**src/rtl/fifo_ctrl_pkg.sv**
```systemverilog
// fifo_ctrl shared definitions: status encodings and
// default geometry so memory, controller and benches agree.
package fifo_ctrl_pkg;

  localparam int DEF_MEM_SIZE  = 8;
  localparam int DEF_WORD_SIZE = 10;
  localparam int DEF_PTR       = 3;
  localparam int DEF_AF_TH     = 6;
  localparam int DEF_AE_TH     = 2;

  typedef enum logic [1:0] {
    ST_INIT   = 2'd0,
    ST_IDLE   = 2'd1,
    ST_ACTIVE = 2'd2,
    ST_ERR    = 2'd3
  } state_e;

endpackage

```
**src/rtl/ptr_counter.sv**
```systemverilog
// Enable-increment pointer; wraps through natural
// PTR-bit overflow.
module ptr_counter #(
  parameter int PTR = 3
) (
  input  logic           clk,
  input  logic           rst_n,
  input  logic           en,
  output logic [PTR-1:0] ptr
);

  always_ff @(posedge clk or negedge rst_n) begin
    if (!rst_n) begin
      ptr <= '0;
    end else if (en) begin
      ptr <= ptr + 1'b1;
    end
  end

endmodule

```
**src/rtl/fifo_ctrl.sv**
```systemverilog
// FIFO pointer/flag controller for the memory block.
// FIFO_CTRL_ERR_STICKY_EN: error and ERR state hold until reset.
module fifo_ctrl
  import fifo_ctrl_pkg::*;
#(
  parameter int MEM_SIZE  = DEF_MEM_SIZE,
  parameter int WORD_SIZE = DEF_WORD_SIZE,
  parameter int PTR       = DEF_PTR,
  parameter int AF_TH     = DEF_AF_TH,
  parameter int AE_TH     = DEF_AE_TH
) (
  input  logic           clk,
  input  logic           reset,
  input  logic           push_req,
  input  logic           pop_req,
  output logic           push,
  output logic           pop,
  output logic [PTR-1:0] wr_ptr,
  output logic [PTR-1:0] rd_ptr,
  output logic [PTR:0]   count,
  output logic           full,
  output logic           empty,
  output logic           almost_full,
  output logic           almost_empty,
  output logic           valid_out,
  output logic           error
);

  localparam int CW = PTR + 1;

  if (MEM_SIZE != (1 << PTR) || WORD_SIZE < 1)
  begin : g_bad_cfg
    $error("fifo_ctrl: MEM_SIZE must be 2**PTR");
  end

  logic         pop_acc;
  logic         push_acc;
  logic         err_cond;
  logic         err_d;
  logic [PTR:0] count_d;
  state_e       state_q;
  state_e       state_d;

  // No bypass: an empty FIFO rejects pop even with a push.
  assign pop_acc  = reset & pop_req & ~empty;
  assign push_acc = reset & push_req & (~full | pop_acc);
  assign push     = push_acc;
  assign pop      = pop_acc;

  assign err_cond = (push_req & ~push_acc)
                  | (pop_req & ~pop_acc);

  assign count_d = count
                 + {{PTR{1'b0}}, push_acc}
                 - {{PTR{1'b0}}, pop_acc};

`ifdef FIFO_CTRL_ERR_STICKY_EN
  assign err_d = error | err_cond;
`else
  assign err_d = err_cond;
`endif

  ptr_counter #(.PTR(PTR)) u_wr_ptr (
    .clk   (clk),
    .rst_n (reset),
    .en    (push_acc),
    .ptr   (wr_ptr)
  );

  ptr_counter #(.PTR(PTR)) u_rd_ptr (
    .clk   (clk),
    .rst_n (reset),
    .en    (pop_acc),
    .ptr   (rd_ptr)
  );

  // Flags come from next-count so they line up with count.
  always_ff @(posedge clk or negedge reset) begin
    if (!reset) begin
      count        <= '0;
      full         <= 1'b0;
      empty        <= 1'b1;
      almost_full  <= 1'b0;
      almost_empty <= 1'b1;
      valid_out    <= 1'b0;
      error        <= 1'b0;
    end else begin
      count        <= count_d;
      full         <= count_d == CW'(MEM_SIZE);
      empty        <= count_d == '0;
      almost_full  <= count_d >= CW'(AF_TH);
      almost_empty <= count_d <= CW'(AE_TH);
      valid_out    <= pop_acc;
      error        <= err_d;
    end
  end

  always_ff @(posedge clk or negedge reset) begin
    if (!reset) begin
      state_q <= ST_INIT;
    end else begin
      state_q <= state_d;
    end
  end

  always_comb begin
    state_d = state_q;
    unique case (state_q)
      ST_INIT: begin
        state_d = ST_IDLE;
      end
      ST_IDLE: begin
        if (push_acc) state_d = ST_ACTIVE;
      end
      ST_ACTIVE: begin
        if (count_d == '0) state_d = ST_IDLE;
      end
      ST_ERR: begin
`ifdef FIFO_CTRL_ERR_STICKY_EN
        state_d = ST_ERR;
`else
        state_d = (count_d == '0) ? ST_IDLE
                                  : ST_ACTIVE;
`endif
      end
    endcase
    if (err_cond) state_d = ST_ERR;
  end

endmodule

```
**config.mk**
```make
export PLATFORM = asap7
export DESIGN_NAME = fifo_ctrl
export DESIGN_NICKNAME = d
export VERILOG_FILES = /design/src/rtl/fifo_ctrl_pkg.sv /design/src/rtl/ptr_counter.sv /design/src/rtl/fifo_ctrl.sv
export SDC_FILE = /design/constraint.sdc
export NUM_CORES = 1
export LEC_CHECK = 0
export BUFFER_PORTS_ARGS = -buffer_cell BUFx2_ASAP7_75t_R
export CAP_MARGIN = 10
export CELL_PAD_IN_SITES_DETAIL_PLACEMENT = 0
export CELL_PAD_IN_SITES_GLOBAL_PLACEMENT = 2
export CORE_MARGIN = 1
export CORE_UTILIZATION = 37
export CORNER = WC
export CTS_BUF_LIST = BUFx8_ASAP7_75t_R
export DETAILED_ROUTE_END_ITERATION = 10
export HOLD_SLACK_MARGIN = 15.0
export PLACE_DENSITY_LB_ADDON = 0.3
export SYNTH_ARGS = -nofsm -noshare
export SYNTH_HDL_FRONTEND = slang
export SYNTH_HIERARCHICAL = 1
export SYNTH_MINIMUM_KEEP_SIZE = 0
export SYNTH_SLANG_ARGS = --single-unit
export TNS_END_PERCENT = 20
```
**constraint.sdc**
```tcl
# times in ps, capacitances in fF
create_clock -name clk -period 582 [get_ports clk]
set_input_delay 87.3 -clock clk [delete_from_list [all_inputs] [get_ports clk]]
set_output_delay 87.3 -clock clk [all_outputs]
set_load 2 [all_outputs]
```
After elaboration in Yosys (flattened, before gate mapping)
Index checks and enable logic that the tools add are counted.

word-level totals
  memories kept = 0
  register bits = 16
  input port bits = 4
  memory bits (read-only) = 0
  output and inout port bits = 18
  bits in latches = 0
  logic and storage cells = 29
  memory bits (writable) = 0

operators by class
  divide/modulo/power cells = 0
  multiplexer cells = 0
  add/sub/neg operators = 4
  reduce and logical (&&, ||, !) cells = 1
  shifts and indexed selects = 0
  eq/ne operators = 1
  magnitude comparators = 2
  bitwise logic cells = 12
  multipliers = 0

operator list
  operator               number
  $add A3 B1 Y3 const B  2
  $and A1 B1 Y1          6
  $add A4 B1 Y4          1
  $eq A4 B4 Y1 const B   1
  $ge A4 B3 Y1 const B   1
  $le A4 B2 Y1 const B   1
  $logic_not A4 Y1       1
  $not A1 Y1             4
  $sub A4 B1 Y4          1
  $or A1 B1 Y1           2

Depth between registers and ports, before layout
Gate-level depths: netlist of run 1.

  word-level depth = 7
  mapped depth = 9
  mapped depth without buffers = 7

Modules after synthesis
The synthesis of run 1 kept the hierarchy.

by module, submodules not included
  module       cells each  instances  area each (sq um)  sequential area each (sq um)
  fifo_ctrl    58          1          8.340              3.791
  ptr_counter  12          2          2.056              1.137

Least setup slack after synthesis of run 1
Ideal clock, no wire load.

  kind = register -> register
  start point = register empty
  end point = register almost_empty
  arrival time = 426.1 ps
  stages on the path, launching flop included = 9
  slack = 145.3 ps
  setup time = 10.6 ps
  data required time = 571.4 ps
  path buffers = 2
  clock period less this slack = 436.7 ps
  cells stage by stage = DFFASRHQNx1 > AND3x2 > BUFx6f > NOR2x1 > OA21x2 > FAx1 > XNOR2x2 > OA211x2 > BUFx6f

on the way
  word-level cells in the longest chain between the ends = 7

RTL lines
  item                      RTL line         source
  start: declaration        fifo_ctrl.sv:22  output logic empty,
  start signal: assignment  fifo_ctrl.sv:82  empty <= 1'b1;
  start signal: assignment  fifo_ctrl.sv:90  empty <= count_d == '0;
  $not A1 Y1 *              fifo_ctrl.sv:45  assign pop_acc = reset & pop_req & ~empty;
  $and A1 B1 Y1 *           fifo_ctrl.sv:45
  via pop                   fifo_ctrl.sv:17  output logic pop,
  $or A1 B1 Y1              fifo_ctrl.sv:46  assign push_acc = reset & push_req & (~full | pop_acc);
  $and A1 B1 Y1             fifo_ctrl.sv:46
  $add A4 B1 Y4             fifo_ctrl.sv:54  + {{PTR{1'b0}}, push_acc}
  $sub A4 B1 Y4 *           fifo_ctrl.sv:55  - {{PTR{1'b0}}, pop_acc};
  $le A4 B2 Y1 *            fifo_ctrl.sv:92  almost_empty <= count_d <= CW'(AE_TH);
  end signal: assignment    fifo_ctrl.sv:92
  end: declaration          fifo_ctrl.sv:24  output logic almost_empty,

The timed path passes the listed nets; every way through them passes the cells marked *.
A chain may end at the register's enable or synchronous reset.

Final worst setup path of run 1
  start point = register empty
  end point = register almost_full

on the way
  word-level cells in the longest chain between the ends = 7

RTL lines
  item                    RTL line         source
  $not A1 Y1 *            fifo_ctrl.sv:45
  $and A1 B1 Y1 *         fifo_ctrl.sv:45
  $or A1 B1 Y1            fifo_ctrl.sv:46
  $and A1 B1 Y1           fifo_ctrl.sv:46
  $add A4 B1 Y4           fifo_ctrl.sv:54
  $sub A4 B1 Y4 *         fifo_ctrl.sv:55
  via count_d[1]          fifo_ctrl.sv:40  logic [PTR:0] count_d;
  $ge A4 B3 Y1 *          fifo_ctrl.sv:91  almost_full <= count_d >= CW'(AF_TH);
  end signal: assignment  fifo_ctrl.sv:91
  end: declaration        fifo_ctrl.sv:23  output logic almost_full,

Marks and branches as above.

==> results of run 1 <==
-- routing by layer --
layer / share of wire / wire, µm / global-route usage / vias to the layer above
M1: - / - / - / 295
M2: 0.37 / 70 / 0.0813 / 419
M3: 0.47 / 88 / 0.0803 / 35
M4: 0.085 / 16 / 0.0201 / 16
M5: 0.069 / 13 / 0.0209 / 0
M6: 0 / 0 / 0 / 0
M7: 0 / 0 / 0 / -
-- layout make-up --
class / count / area [µm²] / area share
tie: 16 / 0.700 / 0.0434
clock buffer: 4 / 0.700 / 0.0434
multi-input combinational: 37 / 4.58 / 0.284
tap: 42 / 1.22 / 0.0760
inverter: 23 / 1.24 / 0.0769
timing repair buffer: 22 / 1.60 / 0.0995
sequential: 16 / 6.07 / 0.376
-- worst paths after layout --
| kind | slack, ps | from | cells after the start | end |
|---|---|---|---|---|
| setup / recovery | 144 | empty | 6 | almost_full |
| hold / removal | 51 | pop_req | 2 | error |
| setup reg to reg | 144 | empty | 6 | almost_full |
| hold reg to reg | 85 | u_rd_ptr/ptr[2] | 1 | u_rd_ptr/ptr[2] |
| max in group asynchronous | 442 | reset | 2 | almost_empty |
| min in group asynchronous | 72 | reset | 2 | error |
-- placed cells by master, fill, tap and decap left out --
cell,instances
FAx1,1
XNOR2x1,3
AOI21x1,3
OAI21x1,2
TIEHIx1,16
NAND3x1,1
INVx4,2
OR3x1,1
INVx1,18
XOR2x2,1
OR5x1,1
XNOR2x2,5
AND3x1,1
AND4x2,3
NOR2x1,4
NAND2x1,1
OA211x2,1
AO21x1,2
DFFASRHQNx1,16
NOR3x1,1
INVx3,1
BUFx8,4
AND3x2,3
BUFx2,22
OA21x2,3
INVx5,2
-- where the power goes --
group          internal, mW  switching [mW]
registers            0.0419          0.0123
logic                0.0360          0.0356
clock network        0.0182         0.00818
-- registers in the layout, summed over array words and instances, names as in the netlist --
register,cells
count,4
u_rd_ptr/ptr,3
valid_out,1
u_wr_ptr/ptr,3
error,1
almost_full,1
full,1
almost_empty,1
empty,1
-- logic make-up after synthesis --
kind of cell | after synthesis | share of synthesized area
XOR/XNOR | 9 | 0.119
flip-flops | 16 | 0.487
buffers and inverters | 26 | 0.135
other | 3 | 0.0105
AND/OR/NAND/NOR | 16 | 0.137
AO/OA/AOI/OAI | 11 | 0.0948
adder cells (fa/ha/maj) | 1 | 0.0164
-- metrics by stage --
stage	total power, mW	hold slack [ps]	setup WS [ps]	instance area (µm²)	utilization
3_5_place_dp	0.127	86.0	128	15.4	0.475
2_1_floorplan	0.113	44.5	145	13.0	-
4_1_cts	0.154	51.1	143	16.1	0.496
3_3_place_gp	0.127	85.9	131	15.4	0.475
5_1_grt	0.158	50.8	127	16.1	0.496
6_report	0.152	51.0	144	16.1	0.496
-- Yosys cell counts --
cell type    number  share of area
BUFx6f            3          0.035
AND3x2            3          0.025
INVx3             1         0.0059
NAND3x1           1          0.013
INVx4             2          0.014
OAI21x1           2          0.019
OA21x2            3          0.025
OR3x1             1         0.0070
NAND2x1           1         0.0070
AND3x1            1         0.0070
INVx1            18          0.063
XNOR2x2           5          0.064
AND4x2            3          0.028
NOR2x1            4          0.028
XOR2x2            1          0.013
OR5x1             1         0.0094
FAx1              1          0.016
TIEHIx1           3          0.011
OA211x2           1         0.0094
AOI21x1           3          0.028
INVx5             2          0.016
XNOR2x1           3          0.042
NOR3x1            1          0.013
DFFASRHQNx1      16           0.49
AO21x1            2          0.014
-- worst max-delay path: stages (launching register included) --
cell and delay, ps:
DFFASRHQNx1 110, AND3x2 71, NOR2x1 23, OA21x2 42
FAx1 97, INVx1 35, AO21x1 32
==> results.toml, run 1 <==
[flow_run]
cap_violations = 0

[final_layout]
drive_gt1_frac = 0.398
finalNonFillerCells = 160
num-nets-final = 124
fillers = 190
area_growth_pct = 29.4
diodes = 0

[status]
status = "complete, no violations"

[setup_path]
path_max_fanout = 7
required_ps = 615
startpoint_type = "flop"
endpoint_kind = "flop"
crit_arrival_ps = 471
worstSetupPathType = "flop to flop"

[global_route]
overflow = 0
grt_max_degree = 19
grt_usage = 0.0409
grt_first_pass_wirelength_um = 311
first_global_vias = 748

[hold_path]
hp-class = "input port to flop"

[placement]
place_hpwl_um = 153
dp.cells = 156
portBuffers = 21
place_congestion = 0.465

[floorplan]
start_util = 0.384
core-area_um2 = 32.5
ioPinCount = 22
rows = 21
chipHeight_um = 7.80
dieArea_um2 = 60.9
die_w_um = 7.80

[synth]
syn_avg_cell_area_um2 = 0.152
synth_area_um2 = 12.5
yosysSeqAreaShare = 0.487
yosysUniqueCellTypes = 25
ys_ff_latch = 16
synth_cells = 82
yosysWarnings = 34

[clock_network]
clk_pin_slew_ps = 19
insertion_delay_ps = 62
cts_buffers = 3
cts_max_level = 1
cts_resized = 0
cts-hold-fix-buffers = 0
cts_tree = "built"
ctsRootBufferMaster = "BUFx8"
cts_setup_buffers = 0
cts_buffer_depth = 2
clock-sinks = 16

[drt]
wl_per_cell_um = 1.18
dr.pass1.iters = 2
drt_wl_total_um = 189
viasPerCell = 4.78
drc = 0
vias = 765
ant_nets = 0
drtIter0Drc = 7

[timing]
fin_tns_setup_ps = 0
finalHoldViolCount = 0
min_period_over_period = 0.753
worst_pin_slew_ps = 122
slew_viol_final = 0
grt_setup_unrepaired = "false"
maxSlewHeadroom = 0.618
skew_ps = 1.84
setup_viol = 0
period_minus_slack_ps = 438
fmax_mhz = 2280

[power]
peakVddDrop_mv = 4.50
powerDensity_nw_per_um2 = 9450
p_leak_nw = 141
No activity file was read; power rests on OpenSTA's default activity.
==> run 2, diff against run 1 <==
ABC_AREA = 1   (was not set)
CORE_UTILIZATION = 34   (was 37)
clock period = 370 ps   (was 582 ps; I/O delays follow)
==> run 2 against run 1 <==
The flow now finishes with violations (setup timing). Synthesized area increased by 17%. Combinational power increased to 3.2 times the previous value. Non-clock buffer count increased by 22. Cell count increased by 28%. Sequential power increased by 61%. Worst hold slack got worse by 25 ps. Routed wire length increased by 31%. Clock skew decreased by 0.30 ps. Sequential share of layout area decreased by 8.3 points. Critical path type unchanged.
==> results.toml, run 2 <==
[clock_network]
cts_buffer_depth = 2
cts_tree = "built"
clk_pin_slew_ps = 19
cts_buffers = 3
insertion_delay_ps = 61
cts_max_level = 1
cts-hold-fix-buffers = 0
ctsRootBufferMaster = "BUFx8"
clock-sinks = 16

[drt]
ant_nets = 0
viasPerCell = 4.72
drtIter0Drc = 6
drt_wl_total_um = 248
dr.pass1.iters = 2
drc = 0
wl_per_cell_um = 1.21
vias = 967

[placement]
portBuffers = 21
place_hpwl_um = 208
dpl_worst_slack_ps = -55.3
place_congestion = 0.493
placed_cell_area_um2 = 19.3

[final_layout]
top_register = "count"
area_growth_pct = 41.3
fin_area_um2 = 20.6
fillers = 215
final_cell_mix = "39 x BUFx2, 16 x DFFASRHQNx1, 16 x TIEHIx1, 14 x INVx1"
final_common_cell = "BUFx2"
diodes = 0
drive_gt1_frac = 0.484
largest_register_ffs = 4
num-nets-final = 166
top_regs = "count x4, u_rd_ptr/ptr x3, u_wr_ptr/ptr x3"

[status]
status = "finished with violations"
violations = "setup timing"

[flow_run]
cap_violations = 0

[floorplan]
rows = 23
ioPinCount = 22
core-area_um2 = 40.2
die_w_um = 8.56
dieArea_um2 = 73.2
chipHeight_um = 8.56
start_util = 0.363

[synth]
synth_comb_area_leader = "simple AND/OR/NAND/NOR gates"
synth_cells = 100
yosys-top-cells-count = "16 x DFFASRHQNx1, 16 x INVx1, 10 x NAND2x1"
synth_ff_type = "DFFASRHQNx1"
synth_xor_area_frac = 0.112
ys_ff_latch = 16
synth_area_um2 = 14.6
yosysWarnings = 34
yosysUniqueCellTypes = 21
async_reset_ff_frac = 1.00
yosysTopAreaCellShare = 0.415
synth_top_cell_by_area = "DFFASRHQNx1"
synthTopCellsByArea = "DFFASRHQNx1 42%, NAND2x1 6.0%, AOI21x1 5.6%"
synth_adder_area_share = 0.0140
syn_avg_cell_area_um2 = 0.146
yosysSeqAreaShare = 0.415
synth-simple-area-share = 0.227
synth_compound_area_frac = 0.121

[global_route]
grt_max_degree = 13
first_global_vias = 960
grt_usage = 0.0449
grt_first_pass_wirelength_um = 430
overflow = 0

[power]
p_leak_nw = 185
peakVddDrop_mv = 4.49
powerDensity_nw_per_um2 = 16800
total_power_mw = 0.348

[setup_path]
endpoint_kind = "flop"
required_ps = 402
path_max_fanout = 3
crit_arrival_ps = 447
worstSetupPathType = "flop to flop"
startpoint_type = "flop"

[timing]
min_period_over_period = 1.12
grt_setup_unrepaired = "true"
finalHoldViolCount = 0
worst_slack_ps = -44.7
period_minus_slack_ps = 415
fmax_mhz = 2410
maxSlewHeadroom = 0.721
worst_pin_slew_ps = 89.2
skew_ps = 1.54
setup_viol = 9
slew_viol_final = 0

[hold_path]
hp-class = "input port to flop"
-- run 2: changes by cell type in the layout (fill, tap and decap cells not counted), sizes merged, moves of 5 or more --
cell / delta
BUF: +21
XOR2: +5
OAI21: +5
NAND2: +13
-- run 2: critical path, cell delays in order (launching register included) --
cell	delay (ps)
DFFASRHQNx1	109
NAND3x2	43
XOR2x2	46
NOR2x2	21
FAx1	35
XNOR2x2	70
INVx3	19
OAI21x1	19
AOI21x1	21
-- run 2: what timing repair did --
action,4_1_cts,5_1_grt
setup buffers,1,3
endpoints found under the setup margin,10,10
gates resized for setup,2,11
pin swaps,2,4
-- run 2: metal layers --
layer  up-vias  routed length (µm)  global-route usage
M1         386                   -                   -
M2         535                  95              0.0950
M3          32                 128              0.0892
M4          14                  12              0.0142
M5           0                  11              0.0206
M6           0                   0                   0
M7           -                   0                   0
-- run 2: cell type report --
cell class	count	area (µm²)	share of cell area
multi-input combinational	54	7.22	0.350
sequential	16	6.07	0.294
timing repair buffer	44	3.40	0.165
inverter	26	1.40	0.0678
tap	46	1.34	0.0650
tie	16	0.700	0.0339
clock buffer	3	0.525	0.0254
-- run 2: power breakdown --
| part | internal, mW | total, mW | switching (mW) |
|---|---|---|---|
| clock network | 0.0215 | 0.0338 | 0.0123 |
| logic | 0.102 | 0.227 | 0.125 |
| registers | 0.0676 | 0.0873 | 0.0196 |
-- run 2: worst paths after layout --
kind                                  from              end  slack [ps]  depth (start not counted)
min                               push_req            error          26                          2
max reg2reg                          empty     almost_empty         -45                          8
max in group asynchronous            reset         count[1]         289                          2
min reg2reg                u_rd_ptr/ptr[1]  u_rd_ptr/ptr[1]         104                          1
min in group asynchronous            reset     almost_empty          34                          2
max                                  empty     almost_empty         -45                          8
-- run 2: cells by family after synthesis --
family,after synthesis
other,3
buffers and inverters,27
xor gates and xnor gates,10
AOI/OAI and AO/OA,15
DFF,16
and+or+nand+nor,28
adders and majority gates,1
-- run 2: per-stage QoR --
stage / util / hold slack [ps] / cells / TNS [ps]
2_1_floorplan: - / 12.7 / 113 / -527
3_3_place_gp: 0.480 / 94.7 / 198 / -238
3_5_place_dp: 0.480 / 93.3 / 198 / -281
4_1_cts: 0.496 / 25.3 / 202 / -329
5_1_grt: 0.513 / 27.9 / 205 / -406
6_report: 0.513 / 26.2 / 205 / -277
